## src/rtl/btn_code_lock.sv

```systemverilog
`default_nettype none
// ============================================================================
//  Module      : btn_code_lock
//  Description : Four-button combination lock. Raw buttons are synchronised
//                and debounced, rising edges of the debounced levels act as
//                digit presses, and an FSM walks IDLE->GOT1->GOT2->GOT3->OPEN
//                on the correct code, dropping into a timed FAIL otherwise.
//  Revision    : 1.0 - initial release
// ============================================================================
module btn_code_lock #(
  parameter int unsigned DEBOUNCE_CYCLES = 4,
  parameter int unsigned FAIL_CYCLES     = 8,
  parameter logic [7:0]  CODE            = 8'b11_10_01_00
) (
  input  logic       clk,
  input  logic       rst_n,
  input  logic [3:0] btn,
  input  logic [1:0] sw,
  output logic [3:0] led,
  output logic       unlocked,
  output logic       error
);

  // Counter widths sized so the terminal values DEBOUNCE_CYCLES-1 and
  // FAIL_CYCLES-1 always fit (2^16 needs exactly 16 bits).
  localparam int unsigned DB_W = (DEBOUNCE_CYCLES > 1) ? $clog2(DEBOUNCE_CYCLES) : 1;
  localparam int unsigned FC_W = (FAIL_CYCLES > 1) ? $clog2(FAIL_CYCLES) : 1;
  localparam logic [DB_W-1:0] DB_LAST   = DB_W'(DEBOUNCE_CYCLES - 1);
  localparam logic [FC_W-1:0] FAIL_LAST = FC_W'(FAIL_CYCLES - 1);

  typedef enum logic [2:0] {
    IDLE = 3'd0,
    GOT1 = 3'd1,
    GOT2 = 3'd2,
    GOT3 = 3'd3,
    OPEN = 3'd4,
    FAIL = 3'd5
  } state_t;

  // --------------------------------------------------------------------------
  // Two-flop synchronizer
  // --------------------------------------------------------------------------
  logic [3:0] s1_q, s1_d;
  logic [3:0] s2_q, s2_d;

  // Next values of the synchronizer chain.
  always_comb begin
    s1_d = btn;
    s2_d = s1_q;
  end

  // Synchronizer registers.
  always_ff @(posedge clk) begin
    if (!rst_n) begin
      s1_q <= 4'b0000;
      s2_q <= 4'b0000;
    end else begin
      s1_q <= s1_d;
      s2_q <= s2_d;
    end
  end

  // --------------------------------------------------------------------------
  // Per-button debouncer: the stable level only follows s2 once s2 has
  // disagreed with it for DEBOUNCE_CYCLES consecutive edges.
  // --------------------------------------------------------------------------
  logic [3:0] stable;

  generate
    for (genvar i = 0; i < 4; i++) begin : g_debounce
      logic            stable_q, stable_d;
      logic [DB_W-1:0] cnt_q, cnt_d;

      // Count disagreement; commit the new level on the terminal count.
      always_comb begin
        stable_d = stable_q;
        cnt_d    = '0;
        if (s2_q[i] != stable_q) begin
          if (cnt_q == DB_LAST) begin
            stable_d = s2_q[i];
          end else begin
            cnt_d = cnt_q + 1'b1;
          end
        end
      end

      // Debouncer registers.
      always_ff @(posedge clk) begin
        if (!rst_n) begin
          stable_q <= 1'b0;
          cnt_q    <= '0;
        end else begin
          stable_q <= stable_d;
          cnt_q    <= cnt_d;
        end
      end

      assign stable[i] = stable_q;
    end
  endgenerate

  // --------------------------------------------------------------------------
  // Press detection: one-cycle pulse on each debounced rising edge.
  // --------------------------------------------------------------------------
  logic [3:0] stable_prev_q, stable_prev_d;
  logic [3:0] press;

  // Delayed copy of the debounced levels for edge detection.
  always_comb begin
    stable_prev_d = stable;
    press         = stable & ~stable_prev_q;
  end

  // Delayed-level register.
  always_ff @(posedge clk) begin
    if (!rst_n) begin
      stable_prev_q <= 4'b0000;
    end else begin
      stable_prev_q <= stable_prev_d;
    end
  end

  // --------------------------------------------------------------------------
  // Lock FSM
  // --------------------------------------------------------------------------
  state_t          state_q, state_d;
  logic [FC_W-1:0] fail_cnt_q, fail_cnt_d;
  logic [1:0]      exp_digit;
  logic [3:0]      exp_onehot;
  logic            one_press;
  logic            accept;
  state_t          adv_state;

  // Expected digit for the current progress state and the successor state.
  always_comb begin
    exp_digit = CODE[1:0];
    adv_state = IDLE;
    case (state_q)
      IDLE: begin exp_digit = CODE[1:0]; adv_state = GOT1; end
      GOT1: begin exp_digit = CODE[3:2]; adv_state = GOT2; end
      GOT2: begin exp_digit = CODE[5:4]; adv_state = GOT3; end
      GOT3: begin exp_digit = CODE[7:6]; adv_state = OPEN; end
      default: begin exp_digit = CODE[1:0]; adv_state = IDLE; end
    endcase
    exp_onehot = 4'b0001 << exp_digit;
    one_press  = (press != 4'b0000) && ((press & (press - 4'd1)) == 4'b0000);
    // Presses seen while frozen are dropped on the floor, not held over.
    accept     = (press != 4'b0000) && !sw[1];
  end

  // Next-state logic; the FAIL timer runs independently of the freeze switch.
  always_comb begin
    state_d    = state_q;
    fail_cnt_d = '0;
    case (state_q)
      IDLE, GOT1, GOT2, GOT3: begin
        if (accept) begin
          if (one_press && (press == exp_onehot)) begin
            state_d = adv_state;
          end else begin
            state_d = FAIL;
          end
        end
      end
      OPEN: begin
        // The press that relocks is consumed and not taken as a first digit.
        if (accept) begin
          state_d = IDLE;
        end
      end
      FAIL: begin
        if (fail_cnt_q == FAIL_LAST) begin
          state_d = IDLE;
        end else begin
          fail_cnt_d = fail_cnt_q + 1'b1;
        end
      end
      default: begin
        state_d = IDLE;
      end
    endcase
  end

  // State and FAIL-timer registers.
  always_ff @(posedge clk) begin
    if (!rst_n) begin
      state_q    <= IDLE;
      fail_cnt_q <= '0;
    end else begin
      state_q    <= state_d;
      fail_cnt_q <= fail_cnt_d;
    end
  end

  // --------------------------------------------------------------------------
  // Output decode from the state register; sw[0] only blanks the LEDs.
  // --------------------------------------------------------------------------
  logic [3:0] pattern;

  // Display pattern and status flags.
  always_comb begin
    pattern  = 4'b0000;
    unlocked = 1'b0;
    error    = 1'b0;
    case (state_q)
      GOT1: pattern = 4'b1000;
      GOT2: pattern = 4'b1100;
      GOT3: pattern = 4'b1110;
      OPEN: begin pattern = 4'b1111; unlocked = 1'b1; end
      FAIL: begin pattern = 4'b0101; error = 1'b1; end
      default: pattern = 4'b0000;
    endcase
    led = sw[0] ? pattern : 4'b0000;
  end

endmodule
`default_nettype wire

```

## config.mk

```make
export PLATFORM = ihp-sg13g2
export DESIGN_NAME = btn_code_lock
export DESIGN_NICKNAME = d
export VERILOG_FILES = /design/src/rtl/btn_code_lock.sv
export SDC_FILE = /design/constraint.sdc
export NUM_CORES = 1
export LEC_CHECK = 0
export BUFFER_PORTS_ARGS = -buffer_cell sg13g2_buf_2
export CORE_AREA = 22 22 105 108
export CTS_CLUSTER_DIAMETER = 120
export CTS_CLUSTER_SIZE = 4
export DETAILED_ROUTE_END_ITERATION = 10
export DIE_AREA = 0 0 127 130
export SYNTH_ARGS = -nofsm -noshare
export SYNTH_HDL_FRONTEND = slang
export SYNTH_SLANG_ARGS = --single-unit
export TNS_END_PERCENT = 30
```

## constraint.sdc

```tcl
create_clock -name clk -period 1.2 [get_ports clk]
set_input_delay 0.24 -clock clk [delete_from_list [all_inputs] [get_ports clk]]
set_output_delay 0.24 -clock clk [all_outputs]
set_load 0.02 [all_outputs]
```

## ihp-sg13g2_excerpts/config.mk

```make
# Some lines of ihp-sg13g2/config.mk
# A value set with ?= is a default, which the design's own settings replace.
export DONT_USE_CELLS += \
sg13g2_lgcp_1 \
sg13g2_sighold \
sg13g2_slgcp_1 \
sg13g2_dfrbp_2
export IO_PLACER_V ?= Metal2
export IO_PLACER_H ?= Metal3
export CORE_MARGIN ?= 17.5
export PLACE_DENSITY ?= 0.65
export MIN_ROUTING_LAYER    ?= Metal2
export MAX_ROUTING_LAYER    ?= Metal5
```

## ihp-sg13g2_excerpts/tech.lef

```lef
# Some lines of ihp-sg13g2/lef/sg13g2_tech.lef
LAYER Metal1
  TYPE ROUTING ;
  DIRECTION HORIZONTAL ;
  PITCH 0.42 ;
  WIDTH 0.16 ;
END Metal1
LAYER Metal2
  TYPE ROUTING ;
  DIRECTION VERTICAL ;
  PITCH 0.48 ;
  WIDTH 0.20 ;
END Metal2
LAYER Metal3
  TYPE ROUTING ;
  DIRECTION HORIZONTAL ;
  PITCH 0.42 ;
  WIDTH 0.20 ;
END Metal3
LAYER Metal4
  TYPE ROUTING ;
  DIRECTION VERTICAL ;
  PITCH 0.48 ;
  WIDTH 0.20 ;
END Metal4
LAYER Metal5
  TYPE ROUTING ;
  DIRECTION HORIZONTAL ;
  PITCH 0.42 ;
  WIDTH 0.20 ;
END Metal5
# Some lines of ihp-sg13g2/lef/sg13g2_stdcell.lef
SITE CoreSite
  CLASS CORE ;
  SIZE 0.48 BY 3.78 ;
END CoreSite
```

## ihp-sg13g2_excerpts/setRC.tcl

```tcl
# Some lines of ihp-sg13g2/setRC.tcl
# Resistance in kohm and capacitance in pF, per um of wire. Final timing uses extracted values instead.
set_layer_rc -layer Metal2 -resistance 2.53519E-03 -capacitance 1.69121E-04
set_layer_rc -layer Metal3 -resistance 1.54329E-03 -capacitance 1.82832E-04
set_layer_rc -layer Metal4 -resistance 6.31424E-04 -capacitance 1.66454E-04
set_layer_rc -layer Metal5 -resistance 6.84051E-04 -capacitance 8.57431E-05
set_wire_rc -signal -resistance 2.07259E-03 -capacitance 1.73072E-04
set_wire_rc -clock -resistance 2.48603E-03 -capacitance 1.44812E-04
```

## ihp-sg13g2_excerpts/cells.lib

```liberty
/* An excerpt, not the whole library; the values are those that the flow read. Cells: for some kinds
   of gate, the type with the most total area after synthesis of the first run. Some cells of the
   worst setup path after synthesis of the first run are included. Delay tables are given for some
   arcs of that path, cut to the rows and columns near its slews and loads. Everything else is left
   out. */
/* ihp-sg13g2/lib/sg13g2_stdcell_typ_1p20V_25C.lib */
library (sg13g2_stdcell_typ_1p20V_25C) {
  delay_model : table_lookup;
  capacitive_load_unit (1,pf);
  leakage_power_unit : "1pW";
  time_unit : "1ns";
  voltage_unit : "1V";
  nom_temperature : 25;
  nom_voltage : 1.2;
  operating_conditions (sg13g2_stdcell_typ_1p20V_25C) {
    process : 1;
    temperature : 25;
    voltage : 1.2;
  }
  lu_table_template (TIMING_DELAY_7x7ds1) {
    variable_1 : input_net_transition;
    variable_2 : total_output_net_capacitance;
  }
  cell (sg13g2_and2_1) {
    area : 9.072;
    cell_leakage_power : 137.61;
    pin (X) {
      direction : "output";
      function : "(A*B)";
    }
    pin (A) {
      direction : "input";
      capacitance : 0.00254256;
    }
    pin (B) {
      direction : "input";
      capacitance : 0.00253612;
    }
  }
  cell (sg13g2_and4_1) {
    area : 14.5152;
    pin (X) {
      direction : "output";
      function : "(A*B*C*D)";
      timing () {
        related_pin : "D";
        timing_sense : positive_unate;
        timing_type : combinational;
        cell_fall (TIMING_DELAY_7x7ds1) {
          index_1 ("0.0186, 0.0966, 0.174");
          index_2 ("0.001, 0.0234, 0.039");
          values ( \
            "0.0755129, 0.13527, 0.170896", \
            "0.115428, 0.175677, 0.211323", \
            "0.143619, 0.205319, 0.240922" \
          );
        }
      }
    }
    pin (A) {
      direction : "input";
      capacitance : 0.00236977;
    }
    pin (B) {
      direction : "input";
      capacitance : 0.00249579;
    }
    pin (C) {
      direction : "input";
      capacitance : 0.00249119;
    }
    pin (D) {
      direction : "input";
      capacitance : 0.00249915;
    }
  }
  cell (sg13g2_buf_8) {
    area : 23.5872;
    pin (X) {
      direction : "output";
      function : "A";
      timing () {
        related_pin : "A";
        timing_sense : positive_unate;
        timing_type : combinational;
        cell_rise (TIMING_DELAY_7x7ds1) {
          index_1 ("0.0186, 0.0966, 0.174");
          index_2 ("0.001, 0.1872, 0.312");
          values ( \
            "0.0558704, 0.128711, 0.172578", \
            "0.0936785, 0.167695, 0.211413", \
            "0.118276, 0.194256, 0.23788" \
          );
        }
      }
    }
    pin (A) {
      direction : "input";
      capacitance : 0.00856578;
    }
  }
  cell (sg13g2_dfrbpq_1) {
    area : 48.9888;
    cell_leakage_power : 510.516;
    pin (Q) {
      direction : "output";
      function : "IQ";
      timing () {
        related_pin : "CLK";
        timing_sense : non_unate;
        timing_type : rising_edge;
        cell_rise (TIMING_DELAY_7x7ds1) {
          index_1 ("0.0186, 0.0966");
          index_2 ("0.001, 0.0234");
          values ( \
            "0.156312, 0.221556", \
            "0.193883, 0.259702" \
          );
        }
      }
    }
    pin (CLK) {
      direction : "input";
      capacitance : 0.00276968;
    }
    pin (D) {
      direction : "input";
      capacitance : 0.00141962;
    }
    pin (RESET_B) {
      direction : "input";
      capacitance : 0.00508666;
    }
    ff (IQ,IQN) {
      clear : "RESET_B'";
      clocked_on : "CLK";
      next_state : "D";
    }
  }
  cell (sg13g2_nor2_1) {
    area : 7.2576;
    cell_leakage_power : 82.9235;
    pin (Y) {
      direction : "output";
      function : "!(A+B)";
    }
    pin (A) {
      direction : "input";
      capacitance : 0.00304068;
    }
    pin (B) {
      direction : "input";
      capacitance : 0.00291906;
    }
  }
  cell (sg13g2_nor2b_2) {
    area : 12.7008;
    pin (Y) {
      direction : "output";
      function : "!(A+!B_N)";
      timing () {
        related_pin : "B_N";
        timing_sense : positive_unate;
        timing_type : combinational;
        cell_rise (TIMING_DELAY_7x7ds1) {
          index_1 ("0.0186, 0.0966");
          index_2 ("0.001, 0.0468");
          values ( \
            "0.0785573, 0.213982", \
            "0.116584, 0.252127" \
          );
        }
      }
    }
    pin (A) {
      direction : "input";
      capacitance : 0.00567165;
    }
    pin (B_N) {
      direction : "input";
      capacitance : 0.00268047;
    }
  }
}
```

# Use of the excerpt's cells after synthesis of the first run
# synth_cells_by_type
cell,n,total_area_um2
dfrbpq_1,30,1469.7
and2_1,18,163.3
nor2_1,15,108.9
buf_8,3,70.8
nor2b_2,4,50.8
and4_1,2,29.0
types not in the excerpt (24),69,738.5
total,141,2630.9

# Slew, load and delay along the worst setup path after synthesis of the first run
# Ideal clock, no wire load.
# synth_path_start
path_type,register to register
launch_clk_at_ns,0.0000
# synth_path_arcs
cell,pins,edge_in_out,in_slew_ns,load_pF,arc_delay_ns
dfrbpq_1,CLK -> Q,rise -> rise,0.0000,0.0122,0.1800
buf_8,A -> X,rise -> rise,0.0603,0.0349,0.0894
nor2b_2,B_N -> Y,rise -> rise,0.0325,0.0091,0.1094
a21oi_2,A2 -> Y,rise -> fall,0.0567,0.0057,0.0649
nor4_2,B -> Y,fall -> rise,0.0405,0.0094,0.1638
nand4_1,D -> Y,rise -> fall,0.1422,0.0024,0.1312
and4_1,D -> X,fall -> fall,0.0911,0.0014,0.1138
# synth_capture
arrival_time_ns,0.8524
t_required_ns,1.0819
setup_slack_ns,0.2295

==> results of run 1 <==
[through the flow]
stage	util [%]	hold WS, ns	setup WS, ns	area [µm²]	power (W)
3_3_place_gp	42.5	0.250	0.130	2920	0.00142
5_1_grt	45.3	0.141	-0.000271	3110	0.00200
4_1_cts	44.8	0.159	0.00747	3070	0.00195
6_report	45.3	0.168	0.0559	3110	0.00193
3_5_place_dp	42.5	0.254	0.0202	2920	0.00143
2_1_floorplan	-	0.249	0.230	2840	0.00141
[logic make-up after synthesis]
group	synth area share, %
and+or+nand+nor	25.9
DFF	55.9
AOI/OAI and AO/OA	4.41
xor gates and xnor gates	6.07
buffers and inverters	4.69
muxes	2.76
other	0.276
[cell usage in the layout (no fill, tap or decap), types with 7 or more instances in the layout]
master / instances
and2_1: 18
dfrbpq_1: 27
xnor2_1: 7
tiehi: 30
buf_1: 9
buf_4: 9
nand2_1: 12
nor2_1: 14
buf_2: 16
[synthesized netlist by cell type (2+ instances only)]
library cell	count	area, µm²
dfrbpq_1	30	1470
and2_1	18	163
nor2_1	15	109
nand2_1	13	94.3
xnor2_1	7	102
a21oi_1	5	45.4
inv_1	4	21.8
mux2_1	4	72.6
nand4_1	4	43.5
nor2b_2	4	50.8
xor2_1	4	58.1
buf_8	3	70.8
nor2b_1	3	27.2
nor4_1	3	32.7
o21ai_1	3	27.2
a21oi_2	2	29.0
and3_1	2	25.4
and4_1	2	29.0
buf_1	2	14.5
nand3_1	2	18.1
or2_1	2	18.1
[power by group through the flow]
stage	logic (W)	registers (W)	clock network [W]
finish	0.0000392	0.00137	0.000518
floorplan	0.0000260	0.00139	0
global route	0.0000456	0.00137	0.000585
detailed placement	0.0000384	0.00139	0
global placement	0.0000377	0.00139	0
CTS	0.0000386	0.00137	0.000542
[state kept, by name (all words and copies together), names as in the netlist]
register	count
state_q	3
stable_prev_q	4
g_debounce.cnt_q	8
s2_q	4
s1_q	4
g_debounce.stable_q	4
fail_cnt_q	3
[worst max-delay path by stage]
| stage | start | endpoint | slack, ns |
|---|---|---|---|
| 2_1_floorplan | state_q[1]$_SDFFE_PN0P_ | state_q[2]$_SDFFE_PN0P_ | 0.23 |
| 3_3_place_gp | state_q[0]$_SDFFE_PN0P_ | state_q[1]$_SDFFE_PN0P_ | 0.13 |
| 5_1_grt | state_q[0]$_SDFFE_PN0P_ | state_q[2]$_SDFFE_PN0P_ | -0.0003 |
| 6_report | state_q[0]$_SDFFE_PN0P_ | state_q[1]$_SDFFE_PN0P_ | 0.06 |
| 4_1_cts | state_q[0]$_SDFFE_PN0P_ | led[1] | 0.007 |
| 3_5_place_dp | state_q[0]$_SDFFE_PN0P_ | state_q[2]$_SDFFE_PN0P_ | 0.02 |
[routing by layer]
| layer | part of all wire, % | vias up | global-route usage (%) | wire length (µm) |
|---|---|---|---|---|
| Metal5 | 0.22 | - | 0 | 8 |
| Metal4 | 2.9 | 2 | 0.0277 | 105 |
| Metal3 | 42 | 28 | 4.87 | 1540 |
| Metal2 | 54 | 439 | 8.87 | 1980 |
| Metal1 | - | 572 | - | - |
[final cells by class]
cell class / instances / share of cell area, %
inverter: 5 / 0.991
clock buffer: 9 / 4.20
timing repair buffer: 25 / 6.76
multi-input combinational: 99 / 33.3
clock inverter: 2 / 0.350
tie: 30 / 6.99
sequential: 30 / 47.4
[timing repair]
| item | in CTS | in global routing |
|---|---|---|
| resized for setup | 2 | 5 |
| setup buffers | 1 | 4 |
| pin swaps | 0 | 2 |
| setup endpoints to repair | 2 | 7 |
==> results by group, run 1 <==
Outcome
  – Status: completed

Final layout
  – Area Overhead vs Synth: 18.3%
  – # diodes: 0
  – Multi-input gate area: 1040 µm²
  – Final nets: about 210
  – Fillers: between 400 and 500
  – Register Area: between 1000 and 1500 µm²
  – Share of layout cells above drive strength 1: roughly 20%
  – Final Non-Filler Cells: 200

Setup path
  – Worst Path Required: 1.29 ns
  – Levels on crit path: 6
  – Reg2reg setup slack: roughly 0.056 ns
  – Cells along the critical path: buf_1 > nor2b_1 > a21oi_1 > nor4_2 > nand4_1 > o21ai_1
  – Buf+Inv Stages, Crit Path: 1
  – CP endpoint kind: flop
  – Crit path launch type: flop
  – Worst-path fanout max: 5
  – Largest stage delay, worst path: around 0.21 ns
  – Worst r2r dst: state_q[1]$_SDFFE_PN0P_
  – Top delay family on crit path: simple AND/OR/NAND/NOR gates
  – Critical setup path kind: flop to flop
  – WP data arrival: between 1 and 1.5 ns
  – Critical-path top delay cell: dfrbpq_2
  – Worst reg2reg path depth: 6
  – R2R Path Start: state_q[0]$_SDFFE_PN0P_

Drt
  – Avg WL per Cell: approximately 18 µm
  – Routed Antenna Nets: 0
  – Post-detailed-route via-to-cell ratio: 5.21
  – Total Wirelength: roughly 3600 µm
  – 1st-pass router iterations: 4
  – DRT iter0 DRCs: 34
  – Detailed-route via count: about 1000
  – Drt drc: 0

Timing
  – Fin crit period: 1.14 ns
  – Max-fanout violation count: 0
  – RSZ-0062 raised after global routing: true
  – Slew @ Worst Pin: around 0.26 ns
  – Rel. slew slack: 89.6%
  – Clock Skew: slightly below 0.004 ns
  – Part of the cycle the worst path needs: a little over nine tenths
  – Fin. Hold Viols: 0
  – Fin Setup TNS: 0 ns
  – Slew Limit Fails: 0
  – Fmax: a little under 900 MHz
  – Setup violations, final: 0

Floorplan
  – Initial core utilization: roughly two fifths
  – Std-Cell Rows: 22
  – I/O pin count: 14
  – Width of the die: about 130 µm
  – Core area: about 6900 µm²
  – Tap cells: 0
  – Die area: about 17000 µm²
  – Chip Height: 130 µm

Worst hold path
  – Hold Startpoint: btn[1]
  – Hold depth: 2
  – Hold endpoint: s1_q[1]$_SDFF_PN0_
  – Worst hold path class: input pin to flop

Power and ir drop
  – NetSw: 0.000267 W
  – Leakage power: about 250 nW
  – Sequential share of power: a little under three quarters
  – Clock share of power: between 20% and 30%
  – Logic pwr share: about 2%
  – P_int: roughly 0.0017 W
  – Maximum vdd ir drop: roughly 4.5 mV
  – Switching part of the total power: between 10 and 15%
  – Power per cell area: approximately 620 nW/µm²

Placement
  – Dpl cells: about 180
  – DP HPWL: roughly 2700 µm
  – Quantity of I/O buffers inserted on ports: 13
  – GPL Wtd Cong: between 0.5 and 0.6

Clocking
  – Hold buffer count at cts: 0
  – # H-tree levels: 3
  – CTS tree: built
  – CTS Buf Count: 9
  – CTS clk-pin slew, worst paths: approximately 0.04 ns
  – Worst-case clock buffer depth: 2
  – CTS root buf: buf_4
  – Worst skew pair latency: between 0.2 and 0.25 ns
  – Clock Sinks: 30

Logic synthesis
  – Seq cells post-synth: 30
  – Main synth FF type: dfrbpq_1
  – Yosys Warn Count: 1
  – Netlist cell types: 30
  – Synthesized area per cell: 18.7 µm²
  – Seq/Total Area, Yosys: between 50% and 60%
  – Synth Instances: ~140
  – Synth Cell Area: 2630 µm²

GRT
  – First-pass GRT wire length: 5910 µm
  – Initial antenna violation count: 0
  – Grt total ovfl: 0
  – Vias in the first global route: a little over 1000
  – Pin count of the biggest net entering global routing: 9
  – Tot GR Track Use: between 3 and 4%

Job
  – Max cap viols: 0
Note: power is estimated with default switching activity, not from simulation.
==> inputs of run 2 (changes only) <==
==> constraint.sdc (replaced) <==
create_clock -name clk -period 1 [get_ports clk]
set_input_delay 0.2 -clock clk [delete_from_list [all_inputs] [get_ports clk]]
set_output_delay 0.2 -clock clk [all_outputs]
set_load 0.02 [all_outputs]
==> run 2 against run 1 <==
  * The flow now finishes with violations (negative setup slack)
  * Register-to-register slack lost 0.14 ns
  * Largest cell class unchanged
  * Power grew 20%
  * Sequential share of layout area shrank 3.4 points
  * Critical endpoint is now led[3]
  * Non-clock buffer count grew 16
  * Largest power group unchanged
==> results by group, run 2 (synthesized netlist as in run 1, its figures left out) <==
Outcome
  – Status: finished with violations (was completed)
  – Failing checks: negative setup slack

Setup path
  – Buf+Inv Stages, Crit Path: 4 (was 1)
  – Worst-path fanout max: 6 (was 5)
  – Largest stage delay, worst path: 0.20 ns (was 0.21 ns)
  – Critical setup path kind: flop to output port (was flop to flop)
  – Top delay family on crit path: buffers and inverters (was simple AND/OR/NAND/NOR gates)
  – Cells along the critical path: buf_8 > inv_1 > buf_2 > nand2_2 > a21oi_2 > buf_8 (was buf_1 > nor2b_1 > a21oi_1 > nor4_2 > nand4_1 > o21ai_1)
  – CP endpoint kind: output port (was flop)
  – Critical-path top delay cell: dfrbpq_2 (unchanged)
  – Crit path launch type: flop (unchanged)
  – Crit path top cell by count: buf_8
  – WP data arrival: 0.93 ns (was 1.23 ns)
  – Worst Path Required: 0.80 ns (was 1.29 ns)

Drt
  – Metal4 Wirelength: 160 µm (was 105 µm)
  – DRT iter0 DRCs: 28 (was 34)
  – Drt drc: 0 (unchanged)
  – Avg WL per Cell: 18.1 µm (was 18.2 µm)
  – Post-detailed-route via-to-cell ratio: 4.84 (was 5.21)
  – Metal3 WL: 1510 µm (was 1540 µm)
  – 1st-pass router iterations: 4 (unchanged)
  – Metal2 WL: 2240 µm (was 1980 µm)
  – Total Wirelength: 3910 µm (was 3630 µm)
  – Routed Antenna Nets: 0 (unchanged)
  – Detailed-route via count: 1046 (was 1041)

Placement
  – GPL Wtd Cong: 0.492 (was 0.525)
  – DP Area: 3040 µm² (was 2920 µm²)
  – Placement Setup Slack: -0.117 ns (was 0.0202 ns)
  – Quantity of I/O buffers inserted on ports: 13 (unchanged)
  – DP HPWL: 3040 µm (was 2650 µm)

Job
  – Max cap viols: 0 (unchanged)

Clocking
  – Worst skew pair latency: 0.22 ns (about the same)
  – CTS Buf Count: 9 (unchanged)
  – CTS tree: built (unchanged)
  – Worst-case clock buffer depth: 2 (unchanged)
  – # H-tree levels: 3 (unchanged)
  – CTS root buf: buf_4 (unchanged)
  – Clock Sinks: 30 (unchanged)
  – CTS clk-pin slew, worst paths: 0.04 ns (about the same)

Power and ir drop
  – Leakage power: 238 nW (was 249 nW)
  – Sequential share of power: 71.3% (was 71.1%)
  – Clock share of power: 26.5% (was 26.8%)
  – P_int: 0.00200 W (was 0.00166 W)
  – Logic pwr share: 2.2% (was 2.0%)
  – Final Power: 0.00231 W (was 0.00193 W)
  – Power per cell area: 689 nW/µm² (was 620 nW/µm²)
  – NetSw: 0.000315 W (was 0.000267 W)
  – Maximum vdd ir drop: 5.81 mV (was 4.51 mV)
  – Switching part of the total power: 13.6% (was 13.9%)

Timing
  – Slew Limit Fails: 0 (unchanged)
  – Fmax: 886 MHz
  – Max-fanout violation count: 0 (unchanged)
  – Slew @ Worst Pin: 0.277 ns (was 0.261 ns)
  – Fin crit period: about 1.1 ns
  – Setup WS post-layout: -0.129 ns (was 0.0559 ns)
  – Fin Setup TNS: -0.723 ns (was 0 ns)
  – Final Hold Slack: 0.128 ns (was 0.168 ns)
  – Rel. slew slack: 89.0% (was 89.6%)
  – Part of the cycle the worst path needs: 113%
  – Clock Skew: 0.00239 ns (was 0.00387 ns)
  – Setup violations, final: 9 (was 0)
  – Fin. Hold Viols: 0 (unchanged)
  – RSZ-0062 raised after global routing: true (unchanged)

GRT
  – Tot GR Track Use: 3.55% (was 3.33%)
  – Vias in the first global route: 1084 (was 1028)
  – First-pass GRT wire length: 6320 µm (was 5910 µm)
  – Pin count of the biggest net entering global routing: 9 (unchanged)
  – Initial antenna violation count: 0 (unchanged)
  – Grt total ovfl: 0 (unchanged)

Final layout
  – Register Area: 1480 µm² (unchanged)
  – Fillers: 395 (was 407)
  – Multi-input gate area: 1060 µm² (was 1040 µm²)
  – Final nets: 224 (was 208)
  – Max FFs per register: 8 (unchanged)
  – Share of layout cells above drive strength 1: 20.4% (was 20.0%)
  – Area Overhead vs Synth: 27.5% (was 18.3%)
  – Most frequent cells in the layout: 30 x tiehi, 27 x dfrbpq_1, 23 x buf_1 (was 30 x tiehi, 27 x dfrbpq_1, 18 x and2_1)
  – Reg with most FFs: g_debounce.cnt_q (unchanged)
  – # diodes: 0 (unchanged)
  – Final Instance Area: 3350 µm² (was 3110 µm²)
  – Most common cell after layout, fill and taps aside: tiehi (unchanged)

Floorplan
  – Width of the die: 127 µm (unchanged)
  – Std-Cell Rows: 22 (unchanged)
  – Core area: 6870 µm² (unchanged)
  – I/O pin count: 14 (unchanged)
  – Die area: 16500 µm² (unchanged)
  – Chip Height: 130 µm (unchanged)
  – Tap cells: 0 (unchanged)
  – Initial core utilization: 38.3% (unchanged)

Worst hold path
  – Worst hold path class: input pin to flop (unchanged)
==> run 2: cell types whose count changed in the layout (fill, tap and decap cells not counted), moves of 2 or more <==
cell	before	now
a21oi_1	5	3
buf_2	16	11
a21oi_2	2	4
buf_1	9	23
buf_8	0	7
==> run 2: cell type report <==
class,instances,area share (%)
flip-flops and latches,30,44.0
multi-input cells,99,31.6
repair buffers,41,12.9
tie cells,30,6.49
clock buffers,9,3.89
inverters,5,0.865
clock inverters,2,0.324
==> run 2: final timing paths <==
| path | slack, ns | depth (start not counted) | end | from |
|---|---|---|---|---|
| setup / recovery | -0.13 | 6 | led[3] | state_q[0]$_SDFFE_PN0P_ |
| hold / removal | 0.13 | 2 | s1_q[2]$_SDFF_PN0_ | btn[2] |
| setup reg to reg | -0.08 | 5 | state_q[2]$_SDFFE_PN0P_ | state_q[1]$_SDFFE_PN0P_ |
| hold reg to reg | 0.26 | 1 | s2_q[0]$_SDFF_PN0_ | s1_q[0]$_SDFF_PN0_ |
==> run 2: through the flow <==
stage,std cells,util [%]
global placement,199,44.3
CTS,216,48.3
detailed placement,199,44.3
finish,216,48.9
global route,216,48.9
floorplan,170,-
==> run 2: layer usage <==
metal / GRT usage (%) / part of all wire [%] / vias up
Metal1: - / - / 606
Metal2: 9.51 / 57 / 406
Metal3: 5.18 / 39 / 34
Metal4: 0 / 4.1 / 0
Metal5: 0 / 0 / -
==> run 2: timing repair <==
action / 4_1_cts / 5_1_grt
resized for setup: 14 / 3
setup buffers: 6 / 0
hold buffers: 0 / 0
pin swaps: 6 / 2
setup endpoints to repair: 9 / 9
==> run 2: power by group through the flow <==
stage	Clock, W	Combinational (W)	Sequential [W]
2_1_floorplan	0	0.0000312	0.00166
3_3_place_gp	0	0.0000462	0.00166
3_5_place_dp	0	0.0000476	0.00166
4_1_cts	0.000636	0.0000483	0.00165
5_1_grt	0.000685	0.0000573	0.00165
6_report	0.000614	0.0000501	0.00165
